### src/rtl/program_feeder.sv
// Sequential program source for the pratica2 din/run/done handshake, with a WAIT watchdog.
// Optional FEEDER_STEP_EN adds a `step` input that gates each NEXT->ISSUE/FIN advance.
module program_feeder #(
    parameter int DATA_W  = 16,
    parameter int ADDR_W  = 4,
    parameter int TIMEOUT = 64
) (
    input  logic              clock,
    input  logic              resetn,
    input  logic              load_we,
    input  logic [ADDR_W-1:0] load_addr,
    input  logic [DATA_W-1:0] load_data,
    input  logic [ADDR_W:0]   prog_len,
    input  logic              start,
    input  logic              abort,
    input  logic              done,
`ifdef FEEDER_STEP_EN
    input  logic              step,
`endif
    output logic [DATA_W-1:0] din,
    output logic              run,
    output logic              busy,
    output logic              finished,
    output logic              error,
    output logic [ADDR_W-1:0] ptr
);

    localparam int              TW    = $clog2(TIMEOUT);
    localparam logic [TW-1:0]   TMAX  = TW'(TIMEOUT - 1);
    localparam logic [ADDR_W:0] DEPTH = {1'b1, {ADDR_W{1'b0}}};
    localparam logic [ADDR_W-1:0] A0  = '0;

    typedef enum logic [2:0] {
        S_IDLE,
        S_ISSUE,
        S_WAIT,
        S_NEXT,
        S_FIN,
        S_ERR
    } state_t;

    state_t              r_state;
    logic [DATA_W-1:0]   r_din;
    logic                r_run;
    logic [ADDR_W-1:0]   r_ptr;
    logic                r_busy;
    logic                r_fin;
    logic                r_err;
    logic [TW-1:0]       r_timer;
    logic [ADDR_W:0]     r_len;
    logic [DATA_W-1:0]   r_mem [2**ADDR_W];

    state_t              w_state_nxt;
    logic [DATA_W-1:0]   w_din_nxt;
    logic                w_run_nxt;
    logic [ADDR_W-1:0]   w_ptr_nxt;
    logic [TW-1:0]       w_timer_nxt;
    logic [ADDR_W:0]     w_len_nxt;
    logic                w_busy_nxt;
    logic                w_fin_nxt;
    logic                w_err_nxt;
    logic                w_loadable;
    logic                w_start_ok;
    logic                w_last;
    logic                w_step_ok;
    logic [ADDR_W-1:0]   w_ptr_inc;
    logic [ADDR_W:0]     w_len_clamp;

`ifdef FEEDER_STEP_EN
    assign w_step_ok = step;
`else
    assign w_step_ok = 1'b1;
`endif

    assign w_loadable  = (r_state == S_IDLE) || (r_state == S_FIN) || (r_state == S_ERR);
    assign w_start_ok  = start && (prog_len != '0);
    // Oversized lengths are clamped so the pointer can never wrap past the last word.
    assign w_len_clamp = (prog_len > DEPTH) ? DEPTH : prog_len;
    assign w_ptr_inc   = r_ptr + 1'b1;
    assign w_last      = ({1'b0, r_ptr} == (r_len - 1'b1));

    // Program memory: no reset, writable only while the sequencer is parked.
    always_ff @(posedge clock) begin
        if (load_we && w_loadable) begin
            r_mem[load_addr] <= load_data;
        end
    end

    always_comb begin
        w_state_nxt = r_state;
        w_din_nxt   = r_din;
        w_run_nxt   = 1'b0;
        w_ptr_nxt   = r_ptr;
        w_timer_nxt = r_timer;
        w_len_nxt   = r_len;
        if (abort) begin
            w_state_nxt = S_IDLE;
        end else begin
            case (r_state)
                S_IDLE, S_FIN, S_ERR: begin
                    if (w_start_ok) begin
                        w_len_nxt   = w_len_clamp;
                        w_ptr_nxt   = '0;
                        w_din_nxt   = r_mem[A0];
                        w_run_nxt   = 1'b1;
                        w_state_nxt = S_ISSUE;
                    end
                end
                S_ISSUE: begin
                    w_timer_nxt = '0;
                    w_state_nxt = S_WAIT;
                end
                S_WAIT: begin
                    // Watchdog fires on the TIMEOUT-th WAIT cycle without done.
                    if (done) begin
                        w_state_nxt = S_NEXT;
                    end else if (r_timer == TMAX) begin
                        w_state_nxt = S_ERR;
                    end else begin
                        w_timer_nxt = r_timer + 1'b1;
                    end
                end
                S_NEXT: begin
                    if (w_step_ok) begin
                        if (w_last) begin
                            w_state_nxt = S_FIN;
                        end else begin
                            w_ptr_nxt   = w_ptr_inc;
                            w_din_nxt   = r_mem[w_ptr_inc];
                            w_run_nxt   = 1'b1;
                            w_state_nxt = S_ISSUE;
                        end
                    end
                end
                default: w_state_nxt = S_IDLE;
            endcase
        end
        w_busy_nxt = (w_state_nxt == S_ISSUE) || (w_state_nxt == S_WAIT) ||
                     (w_state_nxt == S_NEXT);
        w_fin_nxt  = (w_state_nxt == S_FIN);
        w_err_nxt  = (w_state_nxt == S_ERR);
    end

    always_ff @(posedge clock or negedge resetn) begin
        if (!resetn) begin
            r_state <= S_IDLE;
            r_din   <= '0;
            r_run   <= 1'b0;
            r_ptr   <= '0;
            r_busy  <= 1'b0;
            r_fin   <= 1'b0;
            r_err   <= 1'b0;
            r_timer <= '0;
            r_len   <= '0;
        end else begin
            r_state <= w_state_nxt;
            r_din   <= w_din_nxt;
            r_run   <= w_run_nxt;
            r_ptr   <= w_ptr_nxt;
            r_busy  <= w_busy_nxt;
            r_fin   <= w_fin_nxt;
            r_err   <= w_err_nxt;
            r_timer <= w_timer_nxt;
            r_len   <= w_len_nxt;
        end
    end

    assign din      = r_din;
    assign run      = r_run;
    assign busy     = r_busy;
    assign finished = r_fin;
    assign error    = r_err;
    assign ptr      = r_ptr;

endmodule

### config.mk
export PLATFORM = asap7
export DESIGN_NAME = program_feeder
export DESIGN_NICKNAME = d
export VERILOG_FILES = /design/src/rtl/program_feeder.sv
export SDC_FILE = /design/constraint.sdc
export NUM_CORES = 1
export LEC_CHECK = 0
export BUFFER_PORTS_ARGS = -buffer_cell BUFx2_ASAP7_75t_R
export CAP_MARGIN = 20
export CORE_MARGIN = 0.5
export CORE_UTILIZATION = 35
export CORNER = TC
export CTS_CLUSTER_SIZE = 12
export DETAILED_ROUTE_END_ITERATION = 7
export GPL_ROUTABILITY_DRIVEN = 0
export HOLD_SLACK_MARGIN = 10.0
export SLEW_MARGIN = 15
export SYNTH_ARGS = -nofsm -noshare
export SYNTH_HDL_FRONTEND = slang
export SYNTH_SLANG_ARGS = --single-unit
export TNS_END_PERCENT = 10
### constraint.sdc
# times in ps, capacitances in fF
create_clock -name clock -period 540 [get_ports clock]
set_clock_uncertainty 20 [all_clocks]
set_input_delay 108 -clock clock [delete_from_list [all_inputs] [get_ports clock]]
set_output_delay 108 -clock clock [all_outputs]
set_load 0.5 [all_outputs]
Word level (Yosys, flattened, before mapping) --
Memories as Yosys holds them, arrays and structs flattened. Cells that the tools add are included.
Word-level totals: register bits 38, RAM bits 256, input bits 31, output and inout bits 24, logic and storage cells 67, memories 1
Cells by class: add/sub/neg operators 3, magnitude comparators 1, equality and inequality tests 16, muxes and demuxes 22, bitwise operators 1, reductions and logical operators 14
Memory list:
- r_mem | depth 16, width 16, rd ports 2, clocked after Yosys merged registers in 0, write ports 1, RTL line 51 | logic [DATA_W-1:0] r_mem [2**ADDR_W];
Operators with widths (number):
- $mux W16 | 2
- $pmux W16 S2 | 1
- $mux W3 | 5
- $eq A3 B2 Y1 const B | 4
- $eq A3 B3 Y1 const B | 4
- $mux W6 | 2
- $pmux W3 S4 | 1
- $pmux W6 S2 | 1
- $mux W4 | 2
- $ne A2 B2 Y1 const B | 4
- $pmux W4 S2 | 1
- $reduce_and A4 Y1 | 2
- $add A6 B1 Y6 const B | 1
- $eq A3 B1 Y1 const B | 2
- $eq A6 B6 Y1 const B | 1
- $eq A4 B5 Y1 | 1
- $gt A5 B5 Y1 const B | 1
- $mux W1 | 5
- $mux W5 | 1
- $reduce_bool A5 Y1 | 1
- $sub A5 B1 Y5 const B | 1
- $add A4 B1 Y4 const B | 1
- $logic_or A1 B1 Y1 | 4
- $reduce_bool A2 Y1 | 2
- 6 further kinds | 7

Depth between registers and ports, before layout --
Gate-level depths: netlist of the first run.
word-level depth 8, gate-level depth with buffers 9, mapped depth without buffers 6

Worst setup path before layout of the first run --
No wires, ideal clock.
path type reg2reg, start reg r_ptr[1], in the netlist ptr[1], end reg r_din[15], in the netlist din[15], library setup time 22.8 ps, arrival 298.7 ps, data required time 497.2 ps, path slack 198.4 ps, cell stages (with the launch flop) 9, buffers on the path 2, clock period less this slack 341.6 ps, cell sequence DFFASRHQNx1 > BUFx12f > BUFx12f > AO21x1 > OA211x2 > OA222x2 > OR5x1 > AO22x1 > AOI21x1
On the way: longest elaborated chain between the ends 4, elaborated cells between the ends (all ways) 7, those cells by class 1 x add/sub; 2 x eq/ne; 2 x mux; 1 x reduce/logical; 1 x memory
RTL lines:
- from (decl) | RTL line 45 | logic [ADDR_W-1:0] r_ptr;
- from (signal assigned) | RTL line 159 | r_ptr <= w_ptr_nxt;
- $add A4 B1 Y4 | RTL line 79 | assign w_ptr_inc = r_ptr + 1'b1;
- $mem_v2 Z16 W16
- $mux W16 | RTL line 125 | if (w_last) begin
- $pmux W16 S2 | RTL line 99 | case (r_state)
- to (signal assigned) | RTL line 157 | r_din <= w_din_nxt;
- to (decl) | RTL line 43 | logic [DATA_W-1:0] r_din;
Parallel ways exist; a longest one is shown, timed or not. The select of a mux whose other input is x is not followed. A chain may end at the register's enable or synchronous reset.

Worst setup path in the final report of the first run --
start reg r_ptr[0], in the netlist ptr[0], end out ptr[0]
RTL lines:
- to (decl) | RTL line 25 | output logic [ADDR_W-1:0] ptr
No word-level cell between the ends.

==> impl_metrics.tcl, run 1 <==
set metrics [dict create \
    run_status "finished, final reports clean" \
    via_per_inst 8.16 \
    fin_nets 1539 \
    final-seq-area_um2 89.1 \
    endpoint_kind "primary output" \
    syn_inst 1479 \
    total_power_uw 2300 \
    cts_hold_buf 0 \
    p_per_area_nw_per_um2 10700 \
    ys.flop_type "DFFHQNx1" \
    dieHeight_um 25.0 \
    grt_pass1_vias 11800 \
    critical_path.startpoint "ptr[0]" \
    min_path_type "input pin to asynchronous set/reset pin" \
    cts_setup_buffers 0 \
    reg2reg_from "ptr[2]" \
    clk_pin_slew_ps 14 \
    critPathLaunchType "register" \
    die-width_um 25.0 \
    fin_setup_tns_ps 0 \
    start_util_pct 35.5 \
    p_int_uw 1680 \
    cts_buffer_depth 3 \
    drt_iter0_markers 286 \
    hold_viol_final 0 \
    portBuffers 54 \
    p_comb_share_pct 26.2 \
    io_pins 55 \
    cap_violations 0 \
    period_share_pct 94.0 \
    routed_wl_um 4760 \
    synth_seq_cells 294 \
    p_leak_uw 0.184 \
    worst-slew-pin-transition_ps 210 \
    ys_async_sr_fraction_pct 12.9 \
    cts-htree-levels 1 \
    irDropWorstVdd_mv 3.58 \
    worst-setup-path-type "register to primary output" \
    cts_resized 0 \
    core_area_um2 570 \
    cts_tree "built" \
    area_growth_pct 6.46 \
    required_ps 412 \
    m4_length_um 415 \
    timing.slew.headroom_pct 34.5 \
    yosysWarnings 1 \
    drt_pass1_iterations 4 \
    vias 13800 \
    ant_nets 0 \
    cts.sinks 294 \
    wl_per_cell_um 2.82 \
    setup_violations 0 \
    path_max_fanout 15 \
    p_seq_share_pct 47.4 \
    n_antenna_cell 0 \
    multi_input_area_um2 99.4 \
    yosysSeqAreaShare_pct 44.0 \
    drc 0 \
    ctsRootBufferMaster "BUFx8" \
    worstPathArrival_ps 379 \
    synth_cell_types 43 \
    num_rows 88 \
    fillers 2596 \
    drv_slew 0 \
    final_common_cell "DFFHQNx1" \
    power.switching_uw 619 \
    grt_pass1_wl_um 7040 \
    dieArea_um2 627 \
    m3WireLength_um 2160 \
    grt_usage_pct 9.08 \
    grt_max_degree 57 \
    avgSynthCellArea_um2 0.137 \
    final.min_clock_period_ps 507 \
    clockPowerShare_pct 26.4 \
    rsz0062_at_grt "false" \
    final_layout_size_suffix_gt1_share_pct 35.3 \
    synth_area_um2 202 \
    overflow 0 \
    final_cell_mix "256 x DFFHQNx1, 245 x OA21x2, 238 x NAND2x1" \
    dpl.hpwl_um 3070 \
    fmax_mhz 1970 \
    cts_made_buffers 28 \
    p_sw_share_pct 26.9 \
    wl_m2_um 2100 \
    clkLatencyLatePin_ps 104 \
]
## worst max-delay path, stage by stage, from the launching register on
cell and delay (ps):
DFFASRHQNx1 102, INVx1 89, BUFx3 52, BUFx2 29
## cell type report
cell class / count / area share, %
multi-input cells: 982 / 46.1
flip-flops and latches: 294 / 41.3
clock buffers: 34 / 4.17
repair buffers: 90 / 3.37
well taps: 176 / 2.38
inverters: 74 / 1.52
tie cells: 38 / 0.772
clock inverters: 2 / 0.305
## per-layer routing
layer  global-route usage [%]  share of wire, %
M3                       17.4                45
M6                          0                 0
M2                       23.6                44
M7                          0                 0
M4                       1.87               8.7
M5                       1.43               1.9
## Yosys cell counts (7+ instances only)
library cell,instances,share of area [%]
DFFHQNx1,256,37
OA21x2,245,12
NAND2x1,238,10
AO21x1,130,5.6
BUFx2,93,3.4
INVx1,73,1.6
OA211x2,61,3.5
NOR2x1,58,2.5
DFFASRHQNx1,38,7.1
OR3x1,36,1.6
OA22x2,28,2.0
AND2x2,26,1.1
BUFx3,26,1.1
AO32x1,20,1.2
AND3x1,19,0.82
AOI21x1,18,1.0
OR2x2,17,0.73
OAI21x1,13,0.75
AO221x1,12,0.86
AO22x1,10,0.65
BUFx6f,7,0.50
## kinds of logic (layout without fill, tap and decap cells)
group	count (synthesis)	in the layout	share of synthesized area, %
compound gates	563	563	30.4
flops	294	294	44.0
buf+inv	202	200	6.85
xor+xnor	6	6	0.483
simple gates	413	413	18.2
other cells	1	38	0.0216
## power by group through the flow
stage / sequential (uW) / combinational, uW / clock [uW]
after CTS: 1090 / 604 / 612
final: 1090 / 604 / 607
after detailed placement: 1110 / 600 / 0
after global routing: 1100 / 633 / 633
after floorplan: 1090 / 540 / 0
after global placement: 1110 / 597 / 0
## through the flow
stage	setup WS, ps	instances	utilization, %	hold slack [ps]	area [um^2]
2_1_floorplan	198	1516	-	30.7	204
3_3_place_gp	110	1654	36.1	32.5	206
3_5_place_dp	108	1654	36.1	33.7	206
4_1_cts	34.6	1690	37.8	14.9	215
5_1_grt	21.4	1690	37.8	14.7	215
6_report	32.6	1690	37.8	12.8	215
## flip-flops by register name, indices dropped and copies added, names as in the netlist
signal	cells
din	16
run	1
r_len	5
r_mem	256
ptr	4
r_state	3
error	1
r_timer	6
finished	1
busy	1
## path summary, 6_finish.rpt
kind | to | slack, ps | cells after the start
worst min-delay path | r_len[4] | 13 | 1
worst max register to register | din[10] | 103 | 6
worst min register to register | r_mem[12][5] | 33 | 1
min in group clock | r_len[4] | 19 | 2
worst max-delay path | ptr[0] | 33 | 3
max in group asynchronous | din[4] | 437 | 1
(Power assumes the default switching activity.)
==> run 2: changes to the inputs <==
- ABC_AREA: not set -> 1
==> run 2 against run 1 <==
  * Register-to-register slack lost 8 ps
  * Final cell count rose by 4.3%
  * Die area grew 3.4%
  * Cell area up 3.5%
  * Combinational power grew 48%
  * Critical path type is now register to register
  * Critical endpoint is now din[10]
  * Largest power group unchanged
  * Highest routed layer unchanged
==> impl_metrics.tcl, run 2 <==
set metrics [dict create \
    run_status "finished, final reports clean" \
    yosysSeqAreaShare_pct 42.5 \
    dieHeight_um 25.5 \
    ys.flop_type "DFFHQNx1" \
    final_common_cell "NOR2x1" \
    die-width_um 25.5 \
    routed_wl_um 4750 \
    n_antenna_cell 0 \
    required_ps 593 \
    ant_nets 0 \
    p_seq_share_pct 45.0 \
    start_util_pct 35.3 \
    drc 0 \
    vias 13400 \
    fmax_mhz 2250 \
    max_stage_delay_ps 78 \
    fin_nets 1601 \
    core_area_um2 593 \
    grt_max_degree 55 \
    grt_usage_pct 8.79 \
    final_cell_mix "318 x NOR2x1, 271 x AO21x1, 256 x DFFHQNx1" \
    total_power_uw 2750 \
    p_per_area_nw_per_um2 12300 \
    synth_comb_area_leader "compound AO/OA/AOI/OAI gates" \
    path_max_fanout 22 \
    p_sw_share_pct 32.3 \
    cts_setup_buffers 0 \
    cts.sinks 294 \
    regMostFlops "r_mem" \
    cts_hold_buf 4 \
    p_comb_share_pct 32.6 \
    grt_pass1_wl_um 7060 \
    io_pins 55 \
    clkLatencyLatePin_ps 100 \
    power.switching_uw 888 \
    area_growth_pct 6.42 \
    m4_usage_pct 1.85 \
    dp.cells 1716 \
    min_path_type "input pin to register" \
    wl_per_cell_um 2.69 \
    drv_slew 0 \
    p_int_uw 1860 \
    top_usage_layer "M2" \
    dpl.hpwl_um 3030 \
    critPathMostFrequentCell "AOI21x1" \
    via_per_inst 7.62 \
    synth_area_leaders "DFFHQNx1 36%, NOR2x1 13%, AO21x1 11%" \
    synth-simple-area-share_pct 23.3 \
    synth_area_um2 209 \
    fillers 2700 \
    drt_pass1_iterations 4 \
    synth_seq_cells 294 \
    cts-htree-levels 1 \
    final_layout_size_suffix_gt1_share_pct 17.7 \
    hold_slack_ps 22.9 \
    final.min_clock_period_ps 444 \
    cts_tree "built" \
    preCtsSetupSlack_ps 110 \
    worstPathArrival_ps 498 \
    synth_cell_types 36 \
    ys_async_sr_fraction_pct 12.9 \
    num_rows 90 \
    yosysMostFrequentCell "NOR2x1" \
    drt_iter0_markers 214 \
    cp_slowest_cell "DFFASRHQNx1" \
    largest_register_ffs 256 \
    portBuffers 54 \
    grt_util_m2_pct 23.2 \
    worstPathCellList "NOR2x2, NOR2x2, INVx2, NAND2x2, NOR2x1, AOI21x1, AOI21x1, AOI21x1, NAND2x1, NAND2x2" \
    timing.slew.headroom_pct 38.4 \
    synth_adder_area_share_pct 0 \
    stdcell_count 1763 \
    synth_xor_area_share_pct 0.536 \
    dieArea_um2 648 \
    ctsRootBufferMaster "BUFx8" \
    synth_compound_area_share_pct 27.6 \
    endpoint_kind "register" \
    period_share_pct 82.3 \
    worst-setup-path-type "register to register" \
    cts_buffer_depth 3 \
    critPathLaunchType "register" \
    irDropWorstVdd_mv 3.05 \
    rsz0062_at_grt "false" \
    clockPowerShare_pct 22.4 \
    worst-slew-pin-transition_ps 197 \
    ys_top_cells_by_count "318 x NOR2x1, 271 x AO21x1, 256 x DFFHQNx1" \
    cap_violations 0 \
    clk_pin_slew_ps 13 \
    synth.top_cell.area_share_pct 35.6 \
    cts_resized 0 \
    p_leak_uw 0.173 \
    synth_area_leader_cell "DFFHQNx1" \
    grt_pass1_vias 11700 \
    yosysWarnings 1 \
    hold_viol_final 0 \
    avgSynthCellArea_um2 0.136 \
    crit_buf_inv 1 \
    setup_violations 0 \
    crit_family "simple AND/OR/NAND/NOR gates" \
    fin_setup_tns_ps 0 \
    cts_made_buffers 28 \
    syn_inst 1541 \
    use_m3_pct 16.2 \
    fin_ws_ps 95.6 \
    overflow 0 \
]
## run 2: power groups by stage
stage	logic (uW)	clock network, uW	registers (uW)
floorplan	794	0	1230
global placement	888	0	1250
detailed placement	890	0	1250
CTS	894	622	1240
global route	940	644	1250
finish	894	616	1240
## run 2: layout make-up
cell class / count / area, um^2 / share of cell area (%)
sequential: 294 / 89.1 / 39.9
tap: 180 / 5.25 / 2.35
multi-input combinational: 1061 / 108 / 48.3
clock buffer: 41 / 9.49 / 4.26
clock inverter: 2 / 0.481 / 0.216
inverter: 70 / 3.30 / 1.48
tie: 38 / 1.66 / 0.746
timing repair buffer: 77 / 6.07 / 2.72
## run 2: cells by family after synthesis
| logic type | after synthesis |
|---|---|
| and+or+nand+nor | 511 |
| other | 1 |
| DFF | 294 |
| buffers and inverters | 185 |
| xor gates and xnor gates | 7 |
| AOI/OAI and AO/OA | 543 |
## run 2: layer usage
metal	share of wire, %	wire, um
M2	44	2090
M3	45	2120
M4	8.6	408
M5	2.7	129
M6	0	0
M7	0	0
## run 2: worst paths after layout
kind,start,end,slack [ps],cells past startpoint
max,ptr[0],din[10],96,10
min,prog_len[4],r_len[4],23,3
min reg2reg,ptr[2],ptr[2],36,1
max reg2reg,ptr[0],din[10],96,10
min in group asynchronous,resetn,r_len[4],25,1
max in group asynchronous,resetn,din[4],427,1
## run 2: through the flow
| step | util [%] | area [um^2] |
|---|---|---|
| 3_5_place_dp | 35.9 | 213 |
| 6_report | 37.6 | 223 |
| 5_1_grt | 37.6 | 223 |
| 4_1_cts | 37.6 | 223 |
| 2_1_floorplan | - | 211 |
| 3_3_place_gp | 35.9 | 213 |
## run 2: worst register-to-register path, delay by kind of cell (launching register included)
family,cells,stage delay (ps)
compound gates,3,48
simple gates,6,236
buf+inv,1,37
flops,1,78
==> run 3: changes to the inputs <==
- ABC_AREA: 1 -> 0
- clock period: 540 -> 450 ps (I/O delays scaled with it)
==> run 3 against run 2 <==
  * Die area down 3.3%
  * Sequential cell count unchanged
  * Wire length up 3.4%
  * Sequential share of layout area up 0.82 points
  * Largest cell class unchanged
  * Worst hold slack worse by 5.5 ps
  * Non-clock buffer count up 39
  * Critical path depth down 7
  * Register-to-register slack worse by 54 ps
  * Largest power group unchanged
  * Clock power up 20%
  * Sequential power up 6%
  * Core utilization up 0.76 points
==> impl_metrics.tcl, run 3 (synthesis results as in run 1) <==
set metrics [dict create \
    drt_pass1_iterations 4 \
    p_per_area_nw_per_um2 12700 \
    ant_nets 0 \
    worstPathCellList "INVx2, BUFx6f, BUFx2" \
    start_util_pct 35.5 \
    endpoint_kind "primary output" \
    drc 0 \
    min_path_type "input pin to asynchronous set/reset pin" \
    critPathLaunchType "register" \
    fmax_mhz 2350 \
    final_layout_size_suffix_gt1_share_pct 36.6 \
    clk_pin_slew_ps 13 \
    fin_area_um2 218 \
    regMostFlops "r_mem" \
    io_pins 55 \
    drt_iter0_markers 301 \
    die-width_um 25.0 \
    cap_violations 0 \
    n_antenna_cell 0 \
    num_rows 88 \
    timing.slew.headroom_pct 42.6 \
    grt_pass1_vias 11800 \
    worstPathArrival_ps 315 \
    setup_violations 0 \
    grt_max_degree 45 \
    final_common_cell "DFFHQNx1" \
    area_growth_pct 7.96 \
    cp_slowest_cell "DFFASRHQNx1" \
    routed_wl_um 4910 \
    ctsRootBufferMaster "BUFx8" \
    hold_viol_final 0 \
    dieHeight_um 25.0 \
    drv_slew 0 \
    largest_register_ffs 256 \
    fillers 2603 \
    grt_usage_pct 9.26 \
    path_max_fanout 22 \
    core_area_um2 570 \
    period_share_pct 94.4 \
    run_status "finished, final reports clean" \
    clkLatencyLatePin_ps 102 \
    fin_nets 1565 \
    wl_per_cell_um 2.85 \
    worst-slew-pin-transition_ps 184 \
    final.min_clock_period_ps 425 \
    portBuffers 54 \
    rsz0062_at_grt "false" \
    cts_buffer_depth 3 \
    overflow 0 \
    via_per_inst 8.16 \
    grt_pass1_wl_um 7150 \
    vias 14000 \
    p_leak_uw 0.191 \
    fin_setup_tns_ps 0 \
    required_ps 340 \
    worst-setup-path-type "register to primary output" \
    placed_area_um2 208 \
    final_cell_mix "256 x DFFHQNx1, 245 x OA21x2, 238 x NAND2x1" \
    cts.sinks 294 \
    max_stage_delay_ps 99 \
    irDropWorstVdd_mv 3.69 \
    cts-htree-levels 1 \
    dieArea_um2 627 \
    dpl.hpwl_um 3200 \
    cts_made_buffers 28 \
    cts_tree "built" \
]
[run 3: critical path, delay by kind of cell (launching register included)]
kind,cells,cell delay (ps)
buffers and inverters,3,98
flip-flops,1,99
[run 3: area by class of cell]
class / count / area, um^2 / area share [%]
flip-flops and latches: 294 / 89.1 / 40.8
well taps: 176 / 5.13 / 2.35
tie cells: 38 / 1.66 / 0.761
clock buffers: 37 / 9.20 / 4.21
clock inverters: 2 / 0.656 / 0.300
multi-input cells: 982 / 99.4 / 45.5
inverters: 74 / 3.28 / 1.50
repair buffers: 116 / 10.1 / 4.61
[run 3: power by group]
| group | internal [uW] | total [uW] | switching [uW] |
|---|---|---|---|
| clock network | 429 | 737 | 308 |
| registers | 1150 | 1310 | 165 |
| logic | 454 | 734 | 280 |
[run 3: what timing repair did]
item	4_1_cts	5_1_grt
resized for setup	0	1
setup buffers	0	2
hold buffers	7	0
endpoints found under the hold margin	45	0
setup endpoints to repair	0	2
[run 3: final timing paths]
check | from | endpoint | depth (start not counted) | slack [ps]
max reg2reg | ptr[0] | din[13] | 7 | 42
min | resetn | din[12] | 2 | 17
min in group clock | prog_len[4] | r_len[3] | 4 | 18
max | ptr[2] | ptr[2] | 3 | 25
max in group asynchronous | resetn | din[8] | 2 | 345
min reg2reg | r_mem[12][5] | r_mem[12][5] | 1 | 34
[run 3: metrics by stage]
stage / worst slack [ps] / hold WS (ps) / utilization, % / instances / total power (uW)
5_1_grt: 14.7 / 13.8 / 38.3 / 1719 / 2860
3_5_place_dp: 48.9 / 33.0 / 36.5 / 1671 / 2060
2_1_floorplan: 108 / 30.7 / - / 1516 / 1950
4_1_cts: 2.50 / 12.9 / 38.3 / 1717 / 2790
6_report: 25.2 / 17.4 / 38.3 / 1719 / 2780
3_3_place_gp: 52.0 / 32.7 / 36.5 / 1671 / 2060
[run 3: metal layers]
layer / wire length (um) / up-vias / track usage, %
M5: 97 / 0 / 1.43
M1: - / 5162 / -
M6: 0 / 0 / 0
M4: 477 / 67 / 2.37
M7: 0 / - / 0
M2: 2170 / 8029 / 24.8
M3: 2160 / 762 / 16.8
